$ cat config.mk
export PLATFORM = asap7
export DESIGN_NAME = mutation_controller
export DESIGN_NICKNAME = d
export VERILOG_FILES = /design/src/rtl/mutation_controller.sv
export SDC_FILE = /design/constraint.sdc
export NUM_CORES = 1
export LEC_CHECK = 0
export ABC_AREA = 1
export BUFFER_PORTS_ARGS = -buffer_cell BUFx2_ASAP7_75t_R
export CORE_MARGIN = 0.75
export CORE_UTILIZATION = 57
export CORNER = WC
export CTS_BUF_LIST = BUFx8_ASAP7_75t_R
export CTS_CLUSTER_SIZE = 12
export DETAILED_ROUTE_END_ITERATION = 7
export GPL_TIMING_DRIVEN = 0
export PLACE_DENSITY = 0.9
export SLEW_MARGIN = 0
export SYNTH_ARGS = -nofsm -noshare
export SYNTH_HDL_FRONTEND = slang
export SYNTH_SLANG_ARGS = --single-unit
$ cat constraint.sdc
# times in ps, capacitances in fF
create_clock -name clk -period 440 [get_ports clk]
set_input_delay 88 -clock clk [delete_from_list [all_inputs] [get_ports clk]]
set_output_delay 88 -clock clk [all_outputs]
set_load 0.5 [all_outputs]
$ cat src/rtl/mutation_controller.sv
// Mutation pass sequencer: read child, build an LFSR-driven keep-mask, hand off to the mutation unit, write back.
// Optional build macro MUTATION_ELITE_EN: index 0 (the elite) is never read, mutated or written.
//
// state  | meaning
// IDLE   | waiting for start
// READ   | population read issued for idx
// LATCH  | read data captured as the child
// GEN    | one LFSR step and one mask bit per cycle
// MUTATE | one-cycle handoff to the mutation unit
// WAIT   | waiting for mut_done, bounded by a 16-cycle timeout
// WRITE  | result written back to idx
// DONE   | one-cycle completion pulse
module mutation_controller #(
  parameter  int CHROMOSOME_WIDTH = 8,
  parameter  int POP_SIZE         = 16,
  localparam int ADDR_WIDTH       = $clog2(POP_SIZE)
) (
  input  logic                        clk,
  input  logic                        rst,
  input  logic                        start,
  input  logic [7:0]                  mutation_rate,
  input  logic [15:0]                 lfsr_seed,
  output logic                        rd_en,
  output logic [ADDR_WIDTH-1:0]       rd_addr,
  input  logic [CHROMOSOME_WIDTH-1:0] rd_data,
  output logic                        wr_en,
  output logic [ADDR_WIDTH-1:0]       wr_addr,
  output logic [CHROMOSOME_WIDTH-1:0] wr_data,
  output logic                        mut_start,
  output logic [CHROMOSOME_WIDTH-1:0] mut_child,
  output logic [CHROMOSOME_WIDTH-1:0] mut_mask,
  output logic [7:0]                  mut_rate,
  input  logic [CHROMOSOME_WIDTH-1:0] mut_child_out,
  input  logic                        mut_done,
  output logic                        busy,
  output logic                        done,
  output logic                        error,
  output logic [ADDR_WIDTH:0]         mutated_count
);

  localparam int GW = (CHROMOSOME_WIDTH > 1) ? $clog2(CHROMOSOME_WIDTH) : 1;
  localparam logic [GW-1:0]         GEN_LAST  = GW'(CHROMOSOME_WIDTH - 1);
  localparam logic [ADDR_WIDTH-1:0] LAST_IDX  = ADDR_WIDTH'(POP_SIZE - 1);
  localparam logic [15:0]           LFSR_INIT = 16'hACE1;
  localparam logic [15:0]           LFSR_TAPS = 16'hB400;
  localparam logic [3:0]            WAIT_LAST = 4'd15;
`ifdef MUTATION_ELITE_EN
  localparam logic [ADDR_WIDTH-1:0] FIRST_IDX = ADDR_WIDTH'(1);
`else
  localparam logic [ADDR_WIDTH-1:0] FIRST_IDX = '0;
`endif

  typedef enum logic [2:0] {
    IDLE, READ, LATCH, GEN, MUTATE, WAIT, WRITE, DONE
  } state_t;

  state_t                      state_q, state_d;
  logic [ADDR_WIDTH-1:0]       idx_q, idx_d;
  logic [CHROMOSOME_WIDTH-1:0] child_q, child_d;
  logic [CHROMOSOME_WIDTH-1:0] mask_q, mask_d;
  logic [CHROMOSOME_WIDTH-1:0] result_q, result_d;
  logic [GW-1:0]               gen_cnt_q, gen_cnt_d;
  logic [3:0]                  wait_cnt_q, wait_cnt_d;
  logic [15:0]                 lfsr_q, lfsr_d;
  logic [ADDR_WIDTH:0]         count_q, count_d;
  logic                        error_q, error_d;
  logic [15:0]                 lfsr_next;
  logic [CHROMOSOME_WIDTH:0]   mask_shift;
  logic                        run;

  assign lfsr_next = lfsr_q[0] ? ((lfsr_q >> 1) ^ LFSR_TAPS) : (lfsr_q >> 1);

  always_ff @(posedge clk) begin
    if (rst) begin
      state_q    <= IDLE;
      idx_q      <= '0;
      child_q    <= '0;
      mask_q     <= '0;
      result_q   <= '0;
      gen_cnt_q  <= '0;
      wait_cnt_q <= '0;
      lfsr_q     <= LFSR_INIT;
      count_q    <= '0;
      error_q    <= 1'b0;
    end else begin
      state_q    <= state_d;
      idx_q      <= idx_d;
      child_q    <= child_d;
      mask_q     <= mask_d;
      result_q   <= result_d;
      gen_cnt_q  <= gen_cnt_d;
      wait_cnt_q <= wait_cnt_d;
      lfsr_q     <= lfsr_d;
      count_q    <= count_d;
      error_q    <= error_d;
    end
  end

  always_comb begin
    state_d    = state_q;
    idx_d      = idx_q;
    child_d    = child_q;
    mask_d     = mask_q;
    result_d   = result_q;
    gen_cnt_d  = gen_cnt_q;
    wait_cnt_d = wait_cnt_q;
    lfsr_d     = lfsr_q;
    count_d    = count_q;
    error_d    = error_q;
    // new mask bit enters at the MSB so the first GEN cycle ends up in bit 0
    mask_shift = {(lfsr_next[7:0] >= mutation_rate), mask_q};
    case (state_q)
      IDLE: begin
        if (start) begin
          idx_d   = FIRST_IDX;
          count_d = '0;
          error_d = 1'b0;
          lfsr_d  = (lfsr_seed == 16'h0000) ? LFSR_INIT : lfsr_seed;
          state_d = READ;
        end
      end
      READ: state_d = LATCH;
      LATCH: begin
        child_d   = rd_data;
        gen_cnt_d = GEN_LAST;
        state_d   = GEN;
      end
      GEN: begin
        lfsr_d = lfsr_next;
        mask_d = mask_shift[CHROMOSOME_WIDTH:1];
        if (gen_cnt_q == '0) state_d = MUTATE;
        else gen_cnt_d = gen_cnt_q - 1'b1;
      end
      MUTATE: begin
        wait_cnt_d = WAIT_LAST;
        state_d    = WAIT;
      end
      WAIT: begin
        if (mut_done) begin
          result_d = mut_child_out;
          state_d  = WRITE;
        end else if (wait_cnt_q == '0) begin
          error_d = 1'b1;
          state_d = DONE;
        end else begin
          wait_cnt_d = wait_cnt_q - 1'b1;
        end
      end
      WRITE: begin
        if (mask_q != '1) count_d = count_q + 1'b1;
        if (idx_q == LAST_IDX) begin
          state_d = DONE;
        end else begin
          idx_d   = idx_q + 1'b1;
          state_d = READ;
        end
      end
      DONE: state_d = IDLE;
      default: state_d = IDLE;
    endcase
  end

  // outputs are forced quiet while rst is high, even before the reset edge lands
  always_comb begin
    run           = !rst;
    busy          = run && (state_q != IDLE);
    done          = run && (state_q == DONE);
    rd_en         = run && (state_q == READ);
    rd_addr       = rd_en ? idx_q : '0;
    wr_en         = run && (state_q == WRITE);
    wr_addr       = wr_en ? idx_q : '0;
    wr_data       = wr_en ? result_q : '0;
    mut_start     = run && (state_q == MUTATE);
    mut_child     = mut_start ? child_q : '0;
    mut_mask      = mut_start ? mask_q : '0;
    mut_rate      = 8'd1;
    error         = run && error_q;
    mutated_count = run ? count_q : '0;
  end

endmodule

== After elaboration in Yosys (flattened, before gate mapping) ==
Cells that the tools add are included.

* Add/sub/neg operators: 4
* Magnitude comparators: 1
* Eq/ne operators: 18
* Mux-type cells: 31
* Bitwise gates (word level): 1
* Reductions and logical operators: 25

{| class="wikitable"
|+ Operators by type and width
! operator !! number
|-
| 16-bit 2-to-1 mux || 3
|-
| 16-bit one-hot mux with 2 select lines || 1
|-
| 4-bit 2-to-1 mux || 6
|-
| 8-bit 2-to-1 mux || 3
|-
| 3-bit one-hot mux with 8 select lines || 1
|-
| 3-bit 2-to-1 mux || 6
|-
| 16-bit zero test || 1
|-
| 2-bit inequality test (second input constant) || 8
|-
| 4-bit one-hot mux with 2 select lines || 2
|-
| 5-bit 2-to-1 mux || 3
|-
| 3-bit == test (second input constant) || 4
|-
| 3-bit AND reduction || 4
|-
| 5-bit one-hot mux with 2 select lines || 1
|-
| 2-bit nonzero test || 5
|-
| 8-bit >= comparator || 1
|-
| 8-bit inequality test (second input constant) || 1
|-
| 3-bit by 2-bit == test with 1-bit output (second input constant) || 2
|-
| 1-bit logical AND || 6
|-
| 3-bit zero test || 2
|-
| 3-bit one-hot mux with 2 select lines || 1
|-
| 2-bit AND reduction || 3
|-
| 5-bit by 1-bit adder with 5-bit output (second input constant) || 1
|-
| 4-bit by 1-bit adder with 4-bit output (second input constant) || 1
|-
| 4-bit == test (second input constant) || 1
|-
| 11 further kinds || 13
|}

* Register bits: 60
* Input bits: 44
* Output and inout port bits: 51
* Logic and storage cells: 90

== Depth between registers and ports, before layout ==
Gate-level depths: netlist (run 1).

* Depth after elaboration: 4
* Gate-level depth with buffers: 9
* Depth with buffers taken out: 7

== Worst setup path after synthesis (run 1) ==
Ideal clock, no wire load.

* Kind: flip-flop to output port
* From: reg state_q[1]
* To: out wr_addr[0]
* Data arrival time: 328.2 ps
* Data required time: 352.0 ps
* Slack: 23.8 ps
* Cell stages (with the launch flop): 6
* Buffers on the path: 2
* Cells stage by stage: DFFHQNx1 INVx3 AND3x1 BUFx3 BUFx2 AND3x1

* Longest elaborated chain between the ends: 3

{| class="wikitable"
|+ Ends and longest elaborated chain
! element !! line !! text
|-
| start: declaration || 57 || <nowiki>state_t state_q, state_d;</nowiki>
|-
| start signal: assignment || 86 || <nowiki>state_q <= state_d;</nowiki>
|-
| 3-bit == test || 170 || <nowiki>wr_en = run && (state_q == WRITE);</nowiki>
|-
| 1-bit logical AND || 170 ||
|-
| 4-bit 2-to-1 mux || 171 || <nowiki>wr_addr = wr_en ? idx_q : '0;</nowiki>
|-
| end: declaration || 27 || <nowiki>output logic [ADDR_WIDTH-1:0] wr_addr,</nowiki>
|}

Every way passes these cells.

== Worst setup path after layout (run 1) ==
* From: reg state_q[1]
* To: out mut_child[6]

* Longest elaborated chain between the ends: 3

{| class="wikitable"
|+ Ends and longest elaborated chain
! element !! line !! text
|-
| 3-bit == test || 173 || <nowiki>mut_start = run && (state_q == MUTATE);</nowiki>
|-
| 1-bit logical AND || 173 ||
|-
| 8-bit 2-to-1 mux || 174 || <nowiki>mut_child = mut_start ? child_q : '0;</nowiki>
|-
| end: declaration || 30 || <nowiki>output logic [CHROMOSOME_WIDTH-1:0] mut_child,</nowiki>
|}

Every way passes these cells.

==> impl_metrics.py, run 1 <==
metrics = {
    "floorplanning": {
        "start_util_pct": 58.4,
        "die_area_um2": 131,
        "core_area_um2": 96.6,
        "num_io_pins": 95,
        "die_w_um": 11.4,
        "die_h_um": 11.4,
        "rows": 36,
    },
    "cells_and_area": {
        "area_growth_pct": 27.2,
        "final_cell_mix": "96 x BUFx2, 60 x DFFHQNx1, 54 x INVx1",
        "fillCellCount": 377,
        "fin_nets": 638,
        "diodes": 0,
        "drive_gt1_share_pct": 44.2,
        "final_common_cell": "BUFx2",
    },
    "detailed_routing": {
        "avgViaCountPerCell": 6.86,
        "drc": 0,
        "wl_m4_um": 118,
        "first_pass_iters": 4,
        "first_iter_violations": 63,
        "dr_wl_m3_um": 646,
        "wire_per_inst_um": 1.87,
        "wl_m2_um": 420,
        "drtAntennaViolNets": 0,
        "vias": 4601,
        "wl_mm": 1.26,
    },
    "timing": {
        "final-hold-violation-count": 0,
        "setup_viol": 33,
        "min_period_ps": 462,
        "grt_setup_unrepaired": "true",
        "worstMarginPinSlew_ps": 108,
        "clock.fmax_mhz": 2160,
        "fin_setup_tns_ps": -556,
        "fin_ws_ps": -22.2,
        "slew_violations": 0,
        "slew_headroom_pct": 66.3,
        "finClkSkew_ps": 4.60,
        "layout_worst_path_cycle_share_pct": 105,
    },
    "clock_network": {
        "numCtsBuffers": 9,
        "cts.htree.levels": 3,
        "path_clk_slew_ps": 22,
        "clockBufferDepth": 2,
        "clock_latency_ps": 75,
        "cts.root.buffer_cell": "BUFx8",
        "cts_tree": "done",
        "cts.sinks": 60,
    },
    "global_route": {
        "grt_usage_pct": 11.4,
        "grt_first_pass_wirelength_mm": 1.99,
        "grt_max_degree": 12,
        "grt-ovfl-total": 0,
        "grt_pass1_vias": 4438,
    },
    "critical_path": {
        "critPathMaxFanout": 5,
        "worstSetupPathType": "reg2out",
        "critPathMaxStageDelay_ps": 96,
        "cp-start-kind": "flip-flop",
        "startpoint": "state_q[1]",
        "critPathCapture": "mut_child[6]",
        "crit_slowest_cell": "DFFHQNx1",
        "r2r_cells": 10,
        "setup.worst_path.end_class": "primary output",
        "critPathRequiredTime_ps": 352,
        "reg2reg_from": "state_q[2]",
        "arrival_ps": 374,
        "cp_cell_sequence": "INVx3 -> NOR2x2 -> NAND2x2 -> NOR2x2 -> BUFx6f -> AND2x4 -> BUFx6f",
        "r2r_setup_slack_ps": 18,
        "r2r-end": "lfsr_q[5]",
    },
    "logic_synthesis": {
        "netlist_instances": 473,
        "ys_seq_area_share_pct": 31.0,
        "syn_avg_cell_area_um2": 0.119,
        "yosys_register_bits": 60,
        "synth_top_area_share_pct": 31.0,
        "ys_types": 35,
        "yosysTopAreaCell": "DFFHQNx1",
        "syn_area_um2": 56.4,
        "synth.area.top_cells": "DFFHQNx1 31%, AOI21x1 8.3%, NOR2x1 7.3%",
        "yosys_warnings": 1,
    },
    "placed_design": {
        "place_ws_ps": -44.5,
        "place.gp.congestion": 0.550,
        "portBuffers": 85,
        "hpwl_um": 901,
    },
    "pwr": {
        "ir_drop_uv": 2010,
        "clkPwrFrac_pct": 33.7,
        "comb_power_share_pct": 23.7,
        "powerDensity_nw_per_um2": 4870,
        "internal_power_w": 0.000243,
        "sequentialPowerShare_pct": 42.5,
        "p_switching_w": 0.000105,
        "cellLeakagePower_nw": 1090,
        "swShare_pct": 30.1,
    },
    "outcome": {
        "violations": "setup timing",
        "status": "finished with violations",
    },
    "job": {
        "maxCapViolCount": 0,
    },
    "hold_path": {
        "hold_path.class": "in2reg",
    },
}
-- synthesized netlist by cell type --
master    number
OR4x1          8
BUFx2         31
NAND2x2        4
INVx4          1
BUFx12f        2
NOR2x1        47
NAND3x1        3
NOR2x2         4
OR2x2          1
MAJx2          1
XOR2x2         9
AOI21x1       40
OA22x2         1
OR3x1          4
BUFx4f         2
AND3x1        23
DFFHQNx1      60
INVx3          1
BUFx3          6
AO22x1         2
TIEHIx1        1
TIELOx1        1
INVx2          3
AO21x1        14
AND4x1         2
OA211x2        8
INVx1         56
NOR3x1         4
AND2x2        28
AOI22x1        1
NAND2x1       31
OA21x2        36
AOI211x1       6
OAI22x1        1
OAI21x1       31
-- worst min-delay path by stage --
stage / endpoint / cells after the start / slack [ps] / from
after detailed placement: lfsr_q[9] / 1 / 87 / lfsr_q[9]
after CTS: lfsr_q[0] / 3 / 46 / lfsr_seed[0]
final: lfsr_q[0] / 3 / 47 / lfsr_seed[0]
after global routing: lfsr_q[11] / 3 / 46 / lfsr_seed[11]
after floorplan: mask_q[0] / 1 / 82 / mask_q[1]
after global placement: mask_q[0] / 1 / 86 / mask_q[1]
-- worst max-delay path, delay by kind of cell, from the launching register on --
family | cells | cell delay, ps
AND/OR/NAND/NOR | 4 | 108
flip-flops | 1 | 96
buffers and inverters | 3 | 94
-- state kept, by name, summed over array words and instances (netlist names) --
register / flops
lfsr_q: 16
child_q: 8
mask_q: 8
result_q: 8
count_q: 5
idx_q: 4
wait_cnt_q: 4
gen_cnt_q: 3
state_q: 3
error_q: 1
-- cells by family after synthesis --
family	synth area share [%]
AND/OR/NAND/NOR	26.7
AO/OA/AOI/OAI	28.1
buffers and inverters	11.2
flip-flops	31.0
XOR/XNOR	2.56
other	0.155
adder cells (fa/ha/maj)	0.233
-- power groups by stage --
stage                     Combinational (W)  Clock, W  Sequential, W
after floorplan                   0.0000627         0       0.000152
after global placement            0.0000748         0       0.000153
after detailed placement          0.0000759         0       0.000153
after CTS                         0.0000795  0.000118       0.000148
after global routing              0.0000861  0.000122       0.000149
final                             0.0000829  0.000118       0.000149
-- per-stage QoR --
step	power (W)	util [%]	std cells	instance area, um^2	hold WS, ps
global route	0.000357	74.3	671	71.7	45.8
global placement	0.000228	67.2	636	64.9	85.7
floorplan	0.000215	-	479	56.6	82.3
CTS	0.000345	73.7	668	71.2	46.2
detailed placement	0.000229	67.2	636	64.9	86.6
finish	0.000349	74.3	671	71.7	47.4
-- metal layers --
metal / share of wire, % / GRT usage, %
M2: 33 / 23.6
M3: 51 / 24.3
M4: 9.4 / 2.59
M5: 5.7 / 5.08
M6: 0 / 0
M7: 0 / 0
-- final cells by class --
class | count | area, um^2 | share of cell area (%)
Timing Repair Buffer | 106 | 9.36 | 13.1
Tie cell | 8 | 0.350 | 0.488
Multi-Input combinational cell | 309 | 33.6 | 46.8
Tap cell | 72 | 2.10 | 2.93
Sequential cell | 60 | 17.5 | 24.4
Clock inverter | 6 | 0.467 | 0.651
Inverter | 61 | 2.81 | 3.92
Buffer | 39 | 3.79 | 5.29
Clock buffer | 10 | 1.75 | 2.44
-- repair_timing --
action,in CTS,in global routing
pin swaps,2,3
hold buffers,0,0
setup endpoints to repair,36,36
hold endpoints to repair,0,0
setup buffers,16,4
gates cloned,1,0
gates resized for setup,81,9
Note: power is estimated with default switching activity, not from simulation.
==> run 2, diff against run 1 <==
- ABC_AREA: 1 -> 0
- SETUP_SLACK_MARGIN: default -> 10.0
==> impl_metrics.py, run 2 <==
metrics = {
    "detailed_routing": {
        "drtAntennaViolNets": 0,
        "avgViaCountPerCell": 7.13,
        "wire_per_inst_um": 1.89,
        "first_iter_violations": 129,
        "vias": 4492,
        "wl_mm": 1.19,
        "drc": 0,
        "first_pass_iters": 6,
    },
    "clock_network": {
        "clock_latency_ps": 74,
        "cts.root.buffer_cell": "BUFx8",
        "path_clk_slew_ps": 21,
        "cts_tree": "done",
        "numCtsBuffers": 9,
        "cts.htree.levels": 3,
        "clockBufferDepth": 2,
        "cts.sinks": 60,
    },
    "logic_synthesis": {
        "synth_top_area_share_pct": 33.2,
        "async_flop_share_pct": 0,
        "yosys_register_bits": 60,
        "syn_avg_cell_area_um2": 0.125,
        "yosys.area_share.simple_pct": 26.7,
        "synth_compound_area_share_pct": 23.6,
        "ys_seq_area_share_pct": 33.2,
        "yosysTopAreaCell": "DFFHQNx1",
        "syn_area_um2": 52.8,
        "yosys_warnings": 1,
        "synth.area.top_cells": "DFFHQNx1 33%, NOR2x1 8.3%, OA211x2 6.9%",
        "synth_ff_type": "DFFHQNx1",
        "synth_common_cells": "60 x DFFHQNx1, 50 x NOR2x1, 47 x BUFx2",
        "ys_types": 39,
        "synth_comb_area_leader": "simple AND/OR/NAND/NOR gates",
        "synth_adder_area_share_pct": 0,
        "synth_xor_area_share_pct": 2.74,
        "netlist_instances": 422,
        "yosysMostFrequentCell": "DFFHQNx1",
    },
    "critical_path": {
        "critPathRequiredTime_ps": 352,
        "critPathMaxFanout": 5,
        "crit_slowest_cell": "DFFHQNx1",
        "critPathMaxStageDelay_ps": 93,
        "cp-start-kind": "flip-flop",
        "setup.worst_path.end_class": "primary output",
        "cp_cell_sequence": "BUFx3 -> BUFx6f -> AND3x4 -> NAND2x2 -> BUFx6f -> NOR2x2 -> BUFx3",
        "worstSetupPathType": "reg2out",
        "arrival_ps": 400,
    },
    "pwr": {
        "cellLeakagePower_nw": 1040,
        "sequentialPowerShare_pct": 44.2,
        "p_total_w": 0.000340,
        "clkPwrFrac_pct": 34.7,
        "powerDensity_nw_per_um2": 4890,
        "ir_drop_uv": 2180,
        "comb_power_share_pct": 21.1,
        "swShare_pct": 26.6,
        "p_switching_w": 0.0000903,
        "internal_power_w": 0.000248,
    },
    "timing": {
        "finClkSkew_ps": 3.73,
        "setup_viol": 37,
        "slew_violations": 0,
        "final-hold-violation-count": 0,
        "min_period_ps": 488,
        "worstMarginPinSlew_ps": 115,
        "slew_headroom_pct": 64.0,
        "grt_setup_unrepaired": "true",
        "worst_hold_slack_ps": 58.6,
        "layout_worst_path_cycle_share_pct": 111,
        "fin_ws_ps": -47.9,
        "clock.fmax_mhz": 2050,
    },
    "placed_design": {
        "place.gp.congestion": 0.576,
        "placed_area_um2": 61.3,
        "place_inst": 583,
        "portBuffers": 85,
        "hpwl_um": 793,
    },
    "global_route": {
        "grt-ovfl-total": 0,
        "grt_first_pass_wirelength_mm": 1.85,
        "grt_pass1_vias": 4145,
        "grt_usage_pct": 11.5,
        "grt_max_degree": 11,
    },
    "floorplanning": {
        "num_io_pins": 95,
        "die_h_um": 11.1,
        "die_area_um2": 124,
        "start_util_pct": 58.1,
        "core_area_um2": 90.8,
        "rows": 35,
        "die_w_um": 11.1,
    },
    "cells_and_area": {
        "regMostFlops": "lfsr_q",
        "area_growth_pct": 31.6,
        "diodes": 0,
        "final_cell_mix": "114 x BUFx2, 60 x DFFHQNx1, 50 x BUFx3",
        "final_common_cell": "BUFx2",
        "design_area_um2": 69.4,
        "fin_nets": 599,
        "fin_cells": 630,
        "drive_gt1_share_pct": 51.6,
        "largest_reg_flops": 16,
    },
    "outcome": {
        "violations": "setup timing",
        "status": "finished with violations",
    },
    "hold_path": {
        "hold_path.class": "in2reg",
    },
    "job": {
        "maxCapViolCount": 0,
    },
}
## run 2: cell families after synthesis
kind of cell / after synthesis
buffers and inverters: 99
XOR/XNOR: 9
AND/OR/NAND/NOR: 150
other: 2
flip-flops: 60
AO/OA/AOI/OAI: 102
## run 2: metal layers
layer	track usage, %	vias up	routed length [um]
M7	0	-	0
M6	0	0	0
M5	3.77	0	50
M4	3.20	70	124
M3	24.9	369	612
M2	23.8	2360	404
M1	-	1693	-
## run 2: final timing paths
kind                                        from      endpoint  slack, ps  depth (start not counted)
worst max-delay path                  state_q[0]    wr_data[4]        -48                          7
worst min-delay path            mutation_rate[3]     mask_q[7]         59                          3
worst max register to register        state_q[2]  gen_cnt_q[1]         14                          8
worst min register to register         lfsr_q[9]     lfsr_q[9]         80                          1
## run 2: timing repair
| action | in CTS | in global routing |
|---|---|---|
| hold buffers | 0 | 0 |
| gates cloned | 2 | 0 |
| setup endpoints to repair | 43 | 38 |
| pin swaps | 7 | 3 |
| resized for setup | 75 | 24 |
| setup buffers | 21 | 10 |
## run 2: power groups by stage
stage	Sequential [W]	Combinational, W	Clock [W]
after floorplan	0.000153	0.0000491	0
after global placement	0.000154	0.0000597	0
after detailed placement	0.000154	0.0000606	0
after CTS	0.000149	0.0000690	0.000117
after global routing	0.000151	0.0000740	0.000123
final	0.000150	0.0000715	0.000118
## run 2: stage by stage
step	TNS, ps	worst slack [ps]	util [%]
final	-1302	-47.9	76.4
after global routing	-1692	-56.4	76.4
after CTS	-1426	-50.9	74.3
after detailed placement	-753	-43.4	67.4
after global placement	-651	-38.8	67.4
after floorplan	0	7.18	-
## run 2: worst max-delay path, delay by kind of cell, from the launching register on
kind | cells | cell delay (ps)
AND/OR/NAND/NOR | 3 | 84
flip-flops | 1 | 93
buffers and inverters | 4 | 146
## run 2: area by class of cell
type | instances | area [um^2]
multi-input cells | 261 | 29.6
inverters | 32 | 1.50
clock inverters | 5 | 0.321
well taps | 70 | 2.04
repair buffers | 117 | 10.2
tie cells | 8 | 0.350
plain buffers | 66 | 5.99
flip-flops and latches | 60 | 17.5
clock buffers | 11 | 1.92
fillers | 381 | 21.4
==> run 3, diff against run 2 <==
==> constraint.sdc (replaced) <==
# times in ps, capacitances in fF
create_clock -name clk -period 440 [get_ports clk]
set_input_delay 132 -clock clk [delete_from_list [all_inputs] [get_ports clk]]
set_output_delay 132 -clock clk [all_outputs]
set_load 0.5 [all_outputs]
==> impl_metrics.py, run 3 (synthesis results as in run 2) <==
metrics = {
    "global_route": {
        "grt-ovfl-total": 0,
        "grt_usage_pct": 12.0,
        "grt_pass1_vias": 4228,
        "grt_max_degree": 12,
        "grt_first_pass_wirelength_mm": 1.91,
    },
    "clock_network": {
        "cts_tree": "done",
        "cts_hold_buf": 0,
        "clockBufferDepth": 2,
        "clock_latency_ps": 74,
        "cts.root.buffer_cell": "BUFx8",
        "cts.htree.levels": 3,
        "numCtsBuffers": 9,
        "cts.sinks": 60,
        "path_clk_slew_ps": 22,
    },
    "pwr": {
        "cellLeakagePower_nw": 1030,
        "ir_drop_uv": 2380,
        "powerDensity_nw_per_um2": 4820,
    },
    "placed_design": {
        "place.gp.congestion": 0.528,
        "placed_area_um2": 61.4,
        "place_ws_ps": -103,
        "portBuffers": 85,
        "hpwl_um": 812,
        "place_inst": 583,
    },
    "critical_path": {
        "cp_cell_sequence": "INVx2 -> OR3x1 -> OR2x2 -> BUFx6f -> BUFx12f -> NOR2x2 -> BUFx3",
        "startpoint": "state_q[0]",
        "crit_slowest_cell": "DFFHQNx1",
        "worstSetupPathType": "reg2out",
        "arrival_ps": 401,
        "cp-start-kind": "flip-flop",
        "critPathMaxStageDelay_ps": 103,
        "critPathMaxFanout": 5,
        "reg2reg_from": "state_q[1]",
        "critPathRequiredTime_ps": 308,
        "setup.worst_path.end_class": "primary output",
    },
    "floorplanning": {
        "start_util_pct": 58.1,
        "die_h_um": 11.1,
        "rows": 35,
        "core_area_um2": 90.8,
        "die_w_um": 11.1,
        "num_io_pins": 95,
        "die_area_um2": 124,
    },
    "cells_and_area": {
        "regMostFlops": "lfsr_q",
        "final_cell_mix": "110 x BUFx2, 60 x DFFHQNx1, 47 x BUFx3",
        "design_area_um2": 69.0,
        "fin_nets": 596,
        "area_growth_pct": 30.8,
        "multi_input_area_um2": 29.4,
        "largest_reg_flops": 16,
        "fin_cells": 627,
        "diodes": 0,
        "seq_area_um2": 17.5,
        "final_common_cell": "BUFx2",
        "drive_gt1_share_pct": 51.3,
        "fillCellCount": 390,
        "final_util_pct": 75.9,
    },
    "timing": {
        "fin_ws_ps": -93.3,
        "worstMarginPinSlew_ps": 124,
        "setup_viol": 37,
        "min_period_ps": 533,
        "finClkSkew_ps": 3.66,
        "final-hold-violation-count": 0,
        "grt_setup_unrepaired": "true",
        "clock.fmax_mhz": 1880,
        "fin_setup_tns_ps": -3090,
        "slew_headroom_pct": 61.3,
        "slew_violations": 0,
        "layout_worst_path_cycle_share_pct": 121,
    },
    "detailed_routing": {
        "first_iter_violations": 105,
        "vias": 4256,
        "avgViaCountPerCell": 6.79,
        "wire_per_inst_um": 1.91,
        "wl_mm": 1.20,
        "drc": 0,
        "first_pass_iters": 6,
        "drtAntennaViolNets": 0,
    },
    "job": {
        "maxCapViolCount": 0,
    },
    "outcome": {
        "violations": "setup timing",
        "status": "finished with violations",
    },
    "hold_path": {
        "hold_path.class": "reg2reg",
        "hold_start": "lfsr_q[9]",
    },
}
[run 3: cell count changes in the layout (fill, tap and decap cells not counted), moves of 2 or more]
| cell | delta |
|---|---|
| BUFx3 | -3 |
| NOR2x2 | -2 |
| BUFx2 | -4 |
| INVx3 | -3 |
| INVx2 | +4 |
| BUFx8 | -2 |
| BUFx4f | +3 |
| NOR2x1 | +2 |
[run 3: layer usage]
layer / GRT usage (%) / routed length, um / up-vias
M7: 0 / 0 / -
M2: 25.9 / 416 / 2212
M4: 3.43 / 120 / 65
M3: 24.8 / 610 / 292
M1: - / - / 1687
M5: 4.04 / 53 / 0
M6: 0 / 0 / 0
[run 3: through the flow]
stage / hold slack (ps) / power (W)
detailed placement: 77.8 / 0.000215
finish: 78.6 / 0.000333
floorplan: 74.5 / 0.000202
global route: 80.5 / 0.000340
global placement: 76.4 / 0.000214
CTS: 78.1 / 0.000329
[run 3: power breakdown]
group          switching (W)  internal (W)  leakage [nW]
Clock              0.0000521     0.0000589          37.1
Sequential        0.00000950      0.000140           161
Combinational      0.0000319     0.0000388           830
Total              0.0000935      0.000238          1030
[run 3: path summary, 6_finish.rpt]
| path | to | slack [ps] | depth (start not counted) |
|---|---|---|---|
| worst max register to register | result_q[6] | 18 | 10 |
| worst min-delay path | lfsr_q[9] | 79 | 1 |
| worst min register to register | lfsr_q[9] | 79 | 1 |
| worst max-delay path | mut_mask[3] | -93 | 7 |
[run 3: layout make-up]
type	count	area share, %
tap	70	2.96
clock buffer	9	2.28
clock inverter	7	0.740
timing repair buffer	114	14.3
tie	8	0.507
sequential	60	25.4
multi-input combinational	261	42.7
buffer	66	9.05
inverter	32	2.13
[run 3: critical path, delay by kind of cell (launching register included)]
kind                   cells  cell delay, ps
buffers and inverters      4             112
AND/OR/NAND/NOR            3             110
flip-flops                 1             103
[run 3: timing repair]
action	in CTS	in global routing
setup buffers	18	10
resized for setup	61	39
cloned	1	1
endpoints found under the setup margin	43	41
pin swaps	6	9
